**src/rtl/spi_fifo_tx_pkg.sv**
```systemverilog
// Shared constants for the FIFO-fed SPI transmitter: FIFO flag encoding,
// SPI mode-0 line levels, counter widths and the transmitter FSM states.
package spi_fifo_tx_pkg;

  // FIFO flags are active low: a flag reading 0 means the condition holds.
  localparam logic true  = 1'b0;
  localparam logic false = 1'b1;

  // SPI mode 0: SCLK idles low, data changes on the falling edge.
  localparam logic sclk_idle = 1'b0;
  localparam logic mosi_idle = 1'b0;
  localparam logic cs_idle   = 1'b1;
  localparam logic cs_active = 1'b0;

  localparam int unsigned cnt_w = 8;

  typedef enum logic [2:0] {
    IDLE   = 3'd0,
    POP_HI = 3'd1,
    POP_LO = 3'd2,
    WAIT   = 3'd3,
    SHIFT  = 3'd4,
    GAP    = 3'd5
  } state_t;

  // One extra bit so the count can reach w itself without wrapping.
  function automatic int unsigned bit_cnt_w(input int unsigned w);
    return $clog2(w) + 1;
  endfunction

endpackage

```
**src/rtl/spi_fifo_tx_clkgen.sv**
```systemverilog
// Half-period counter: holds at div-1 while stopped and fires a tick every
// div clks while running; the tick is split into SCLK rise/fall enables.
module spi_fifo_tx_clkgen
  import spi_fifo_tx_pkg::*;
#(
  parameter int unsigned div = 4
) (
  input  logic clk,
  input  logic rst,
  input  logic run,
  input  logic sclk,
  output logic tick_c,
  output logic rise_c,
  output logic fall_c
);

  localparam logic [cnt_w-1:0] reload = cnt_w'(div - 1);

  logic [cnt_w-1:0] cnt;

  always_ff @(posedge clk or negedge rst) begin
    if (!rst) begin
      cnt <= '0;
    end else if (!run || cnt == '0) begin
      cnt <= reload;
    end else begin
      cnt <= cnt - cnt_w'(1);
    end
  end

  assign tick_c = run && (cnt == '0);
  assign rise_c = tick_c && (sclk == sclk_idle);
  assign fall_c = tick_c && (sclk != sclk_idle);

endmodule

```
**src/rtl/spi_fifo_tx.sv**
```systemverilog
// Drains an active-low-flagged FIFO one word at a time and sends each word
// as an SPI mode-0 frame, MSB first, with a chip-select gap between frames.
module spi_fifo_tx
  import spi_fifo_tx_pkg::*;
#(
  parameter int unsigned dw  = 8,
  parameter int unsigned div = 4
) (
  input  logic          clk,
  input  logic          rst,
  input  logic          en,
  input  logic          fifo_empty,
  input  logic [dw-1:0] fifo_odat,
  output logic          fifo_oen,
  output logic          sclk,
  output logic          mosi,
  output logic          cs_n,
  output logic          busy
);

  localparam int unsigned bw = bit_cnt_w(dw);

  state_t          state, state_next;
  logic [dw-1:0]   shreg, shreg_next;
  logic [bw-1:0]   bit_cnt, bit_cnt_next;
  logic            sclk_next;
  logic            fifo_oen_next, mosi_next, cs_n_next, busy_next;
  logic            fifo_avail_c;
  logic            run_c, tick_c, rise_c, fall_c;

  assign fifo_avail_c = en && (fifo_empty == false);
  assign run_c        = (state == SHIFT) || (state == GAP);

  spi_fifo_tx_clkgen #(.div(div)) u_spi_clkgen (
    .clk    (clk),
    .rst    (rst),
    .run    (run_c),
    .sclk   (sclk),
    .tick_c (tick_c),
    .rise_c (rise_c),
    .fall_c (fall_c)
  );

  always_ff @(posedge clk or negedge rst) begin
    if (!rst) begin
      state    <= IDLE;
      shreg    <= '0;
      bit_cnt  <= '0;
      fifo_oen <= 1'b0;
      sclk     <= sclk_idle;
      mosi     <= mosi_idle;
      cs_n     <= cs_idle;
      busy     <= 1'b0;
    end else begin
      state    <= state_next;
      shreg    <= shreg_next;
      bit_cnt  <= bit_cnt_next;
      fifo_oen <= fifo_oen_next;
      sclk     <= sclk_next;
      mosi     <= mosi_next;
      cs_n     <= cs_n_next;
      busy     <= busy_next;
    end
  end

  // Next state, datapath updates, and the registered-output values they imply.
  always_comb begin
    state_next   = state;
    shreg_next   = shreg;
    bit_cnt_next = bit_cnt;
    sclk_next    = sclk;

    case (state)
      IDLE: begin
        if (fifo_avail_c) state_next = POP_HI;
      end
      POP_HI: state_next = POP_LO;
      POP_LO: state_next = WAIT;
      WAIT: begin
        state_next   = SHIFT;
        shreg_next   = fifo_odat;
        bit_cnt_next = '0;
        sclk_next    = sclk_idle;
      end
      SHIFT: begin
        if (rise_c) begin
          sclk_next    = ~sclk_idle;
          bit_cnt_next = bit_cnt + bw'(1);
        end else if (fall_c) begin
          sclk_next = sclk_idle;
          // The last falling edge ends the frame; earlier ones expose the next bit.
          if (bit_cnt == bw'(dw)) begin
            state_next = GAP;
          end else begin
            shreg_next = shreg << 1;
          end
        end
      end
      GAP: begin
        if (tick_c) state_next = fifo_avail_c ? POP_HI : IDLE;
      end
      default: state_next = IDLE;
    endcase

    fifo_oen_next = (state_next == POP_HI);
    cs_n_next     = (state_next == SHIFT) ? cs_active : cs_idle;
    mosi_next     = (state_next == SHIFT) ? shreg_next[dw-1] : mosi_idle;
    busy_next     = (state_next != IDLE);
  end

endmodule

```
**config.mk**
```make
export PLATFORM = ihp-sg13g2
export DESIGN_NAME = spi_fifo_tx
export DESIGN_NICKNAME = d
export VERILOG_FILES = /design/src/rtl/spi_fifo_tx_pkg.sv /design/src/rtl/spi_fifo_tx_clkgen.sv /design/src/rtl/spi_fifo_tx.sv
export SDC_FILE = /design/constraint.sdc
export NUM_CORES = 1
export LEC_CHECK = 0
export BUFFER_PORTS_ARGS = -buffer_cell sg13g2_buf_2
export CORE_MARGIN = 18
export CORE_UTILIZATION = 44
export CTS_CLUSTER_DIAMETER = 120
export DETAILED_ROUTE_END_ITERATION = 16
export GPL_ROUTABILITY_DRIVEN = 0
export PLACE_DENSITY_LB_ADDON = 0.2
export SLEW_MARGIN = 20
export SYNTH_ARGS = -nofsm -noshare
export SYNTH_HDL_FRONTEND = slang
export SYNTH_SLANG_ARGS = --single-unit
export TNS_END_PERCENT = 10
```
**constraint.sdc**
```tcl
create_clock -name clk -period 2.4 [get_ports clk]
set_input_delay 0.24 -clock clk [delete_from_list [all_inputs] [get_ports clk]]
set_output_delay 0.24 -clock clk [all_outputs]
set_load 0.1 [all_outputs]
```
==> results.cfg <==
[run_status]
status = finished, final reports clean

[critical_path]
cp.required_ps = 2490
crit_type = flop to flop
start_kind = flop
crit_slowest_cell = and4_1
crit_chain = nor4_2 > and4_1 > buf_1 > nand4_1 > and4_1
cp.buffers_inverters = 1
critPathMaxFanout = 8
end_kind = flop
cpMostUsedCell = and4_1
arrival_ps = 1530
cpPeakStageDelay_ps = 310
critPathTopFamily = simple AND/OR/NAND/NOR gates

[global_routing]
overflow = 0
use_metal3 = 0.07827
grt_max_degree = 9
top_usage_layer = Metal2
grt_pass1_vias = 1158
grt_pass1_wl_um = 6796
antenna_found_initial = 0
use_metal4 = 0
use_metal2 = 0.1238
track_usage = 0.04913

[pwr]
vdd.ir_drop.worst_mv = 3.452
powerDensity_mw_per_mm2 = 488.0
leakage_nw = 197.0

[cells_and_area]
multi_input_area_mm2 = 0.001054
diodes = 0
register_area_mm2 = 0.001372
final_cell_mix = 28 x dfrbpq_1, 16 x inv_1, 16 x buf_2, 11 x buf_1, 9 x and2_1
nets = 188
n_fill_cell = 332
layout-drive-gt1-share = 0.1494
area_growth_syn_to_layout_pct = 8.398
final_common_cell = dfrbpq_1

[routing]
wl_per_cell_um = 23.09
wirelength_um = 4017
via_per_inst = 6.621
ant_nets = 0
wl_metal4_um = 68
dr.pass1.iters = 4
wl_metal3_um = 1805
route.detailed.drc = 0
metal2_length_um = 2141
via_count = 1152
first_iter_violations = 77

[sta]
fin_ws_ps = 960.4
fmax_ghz = 0.6946
fin_crit_sh = 0.5998
relSlewSlack = 0.8657
tightest_slew_ps = 336.7
final.setup.tns_ps = 0
skew_ps = 2.479
drv_fanout = 0
report.final.hold_viol_count = 0
period_minus_slack_ps = 1440
rsz0062_at_grt = false
finalMaxSlewViolations = 0
hold_ws_ps = 202.6
setup_viol = 0

[placement]
pre_cts_ws_ps = 991.6
port_buffers = 16
dpl.hpwl_um = 3168

[yosys]
yosysUniqueCellTypes = 29
synth.ff_latch_count = 28
netlist_area_mm2 = 0.002593
postSynthAreaPerCell_um2 = 17.52
yosys_warnings = 1
yosysSeqAreaShare = 0.5291
synthCells = 148
synth_nets = 160

[clocking]
clk_pin_slew_ps = 50
hold_buffers = 0
cts_made_buffers = 5
htreeDepth = 2
clockBufferDepth = 2
postCtsResizedCells = 0
cts_setup_buffers = 0
clockRootBuffer = buf_4
cts.sinks = 28
clock_latency_ps = 200
cts_tree = built

[worst_hold_path]
worstHoldPathType = input pin to flop

[floorplan]
die_height_um = 112.8
initial_core_util = 0.4494
die_w_um = 112.8
dieArea_mm2 = 0.01272
num_rows = 20
tap_cells = 0
core-area_mm2 = 0.005770
pin_count = 17

[job]
maxCapViolCount = 0
==> sequential cells by signal (all words and copies together) (netlist names) <==
register	count
mosi	1
u_spi_clkgen.cnt	8
bit_cnt	4
cs_n	1
busy	1
fifo_oen	1
sclk	1
state	3
shreg	8
==> stage by stage <==
stage               utilization  cells  instance area (um^2)  power, mW
finish                   0.4871    174                  2811      1.372
global route             0.4871    174                  2811      1.443
CTS                      0.4871    174                  2811      1.383
detailed placement       0.4745    169                  2738      1.213
global placement         0.4745    169                  2738      1.209
floorplan                     -    148                  2593      1.119
==> Yosys cell counts <==
cell type,count,share of area
xor2_1,2,0.011
nand2b_1,1,0.0035
mux2_1,1,0.0070
nand2_1,7,0.020
or4_2,1,0.0063
and4_1,2,0.011
nand3b_1,1,0.0049
a21o_1,4,0.020
nor2_1,8,0.022
nor2b_1,3,0.010
a22oi_1,3,0.013
a221oi_1,8,0.045
and2_1,9,0.031
nor2b_2,1,0.0049
nor3_1,8,0.028
or3_1,7,0.034
nor4_2,2,0.017
a21oi_1,7,0.024
and3_1,3,0.015
o21ai_1,7,0.024
buf_1,2,0.0056
buf_2,2,0.0070
nand3_1,7,0.024
inv_1,16,0.034
nand4_1,3,0.013
xnor2_1,2,0.011
dfrbpq_1,28,0.53
or3_2,1,0.0056
buf_8,2,0.018
==> worst register-to-register path: stages, from the launching register on <==
cell,delay (ps)
dfrbpq_1,240
nor4_2,280
and4_1,310
buf_1,190
nand4_1,170
and4_1,140
==> final cells by class <==
class                      instances  area share
multi-input combinational         98      0.3751
inverter                          16     0.03099
clock buffer                       5     0.02582
sequential                        28      0.4881
timing repair buffer              27     0.08005
==> metal layers <==
metal,part of all wire,vias to the layer above
Metal3,0.45,31
Metal2,0.53,521
Metal1,-,598
Metal5,0.00025,-
Metal4,0.017,2
==> worst paths after layout <==
path | from | to | slack, ps | depth (start not counted)
max | u_spi_clkgen.cnt[0] | mosi | 960 | 5
min | fifo_odat[0] | shreg[0] | 200 | 3
max reg2reg | u_spi_clkgen.cnt[0] | mosi | 960 | 5
min reg2reg | u_spi_clkgen.cnt[7] | u_spi_clkgen.cnt[7] | 300 | 2
max in group asynchronous | rst | bit_cnt[3] | 1670 | 3
min in group asynchronous | rst | cs_n | 250 | 1
==> cells by family after synthesis <==
kind of cell | share of synthesized area
AO/OA/AOI/OAI | 0.1259
XOR/XNOR | 0.02239
buffers and inverters | 0.06438
flip-flops | 0.5291
multiplexers | 0.006998
AND/OR/NAND/NOR | 0.2512
==> report_power, final <==
part | switching, mW | total (mW) | internal (mW)
logic | 0.240 | 0.373 | 0.133
registers | 0.0381 | 0.829 | 0.791
clock network | 0.0926 | 0.170 | 0.0771
Note: power is estimated with default switching activity, not from simulation.
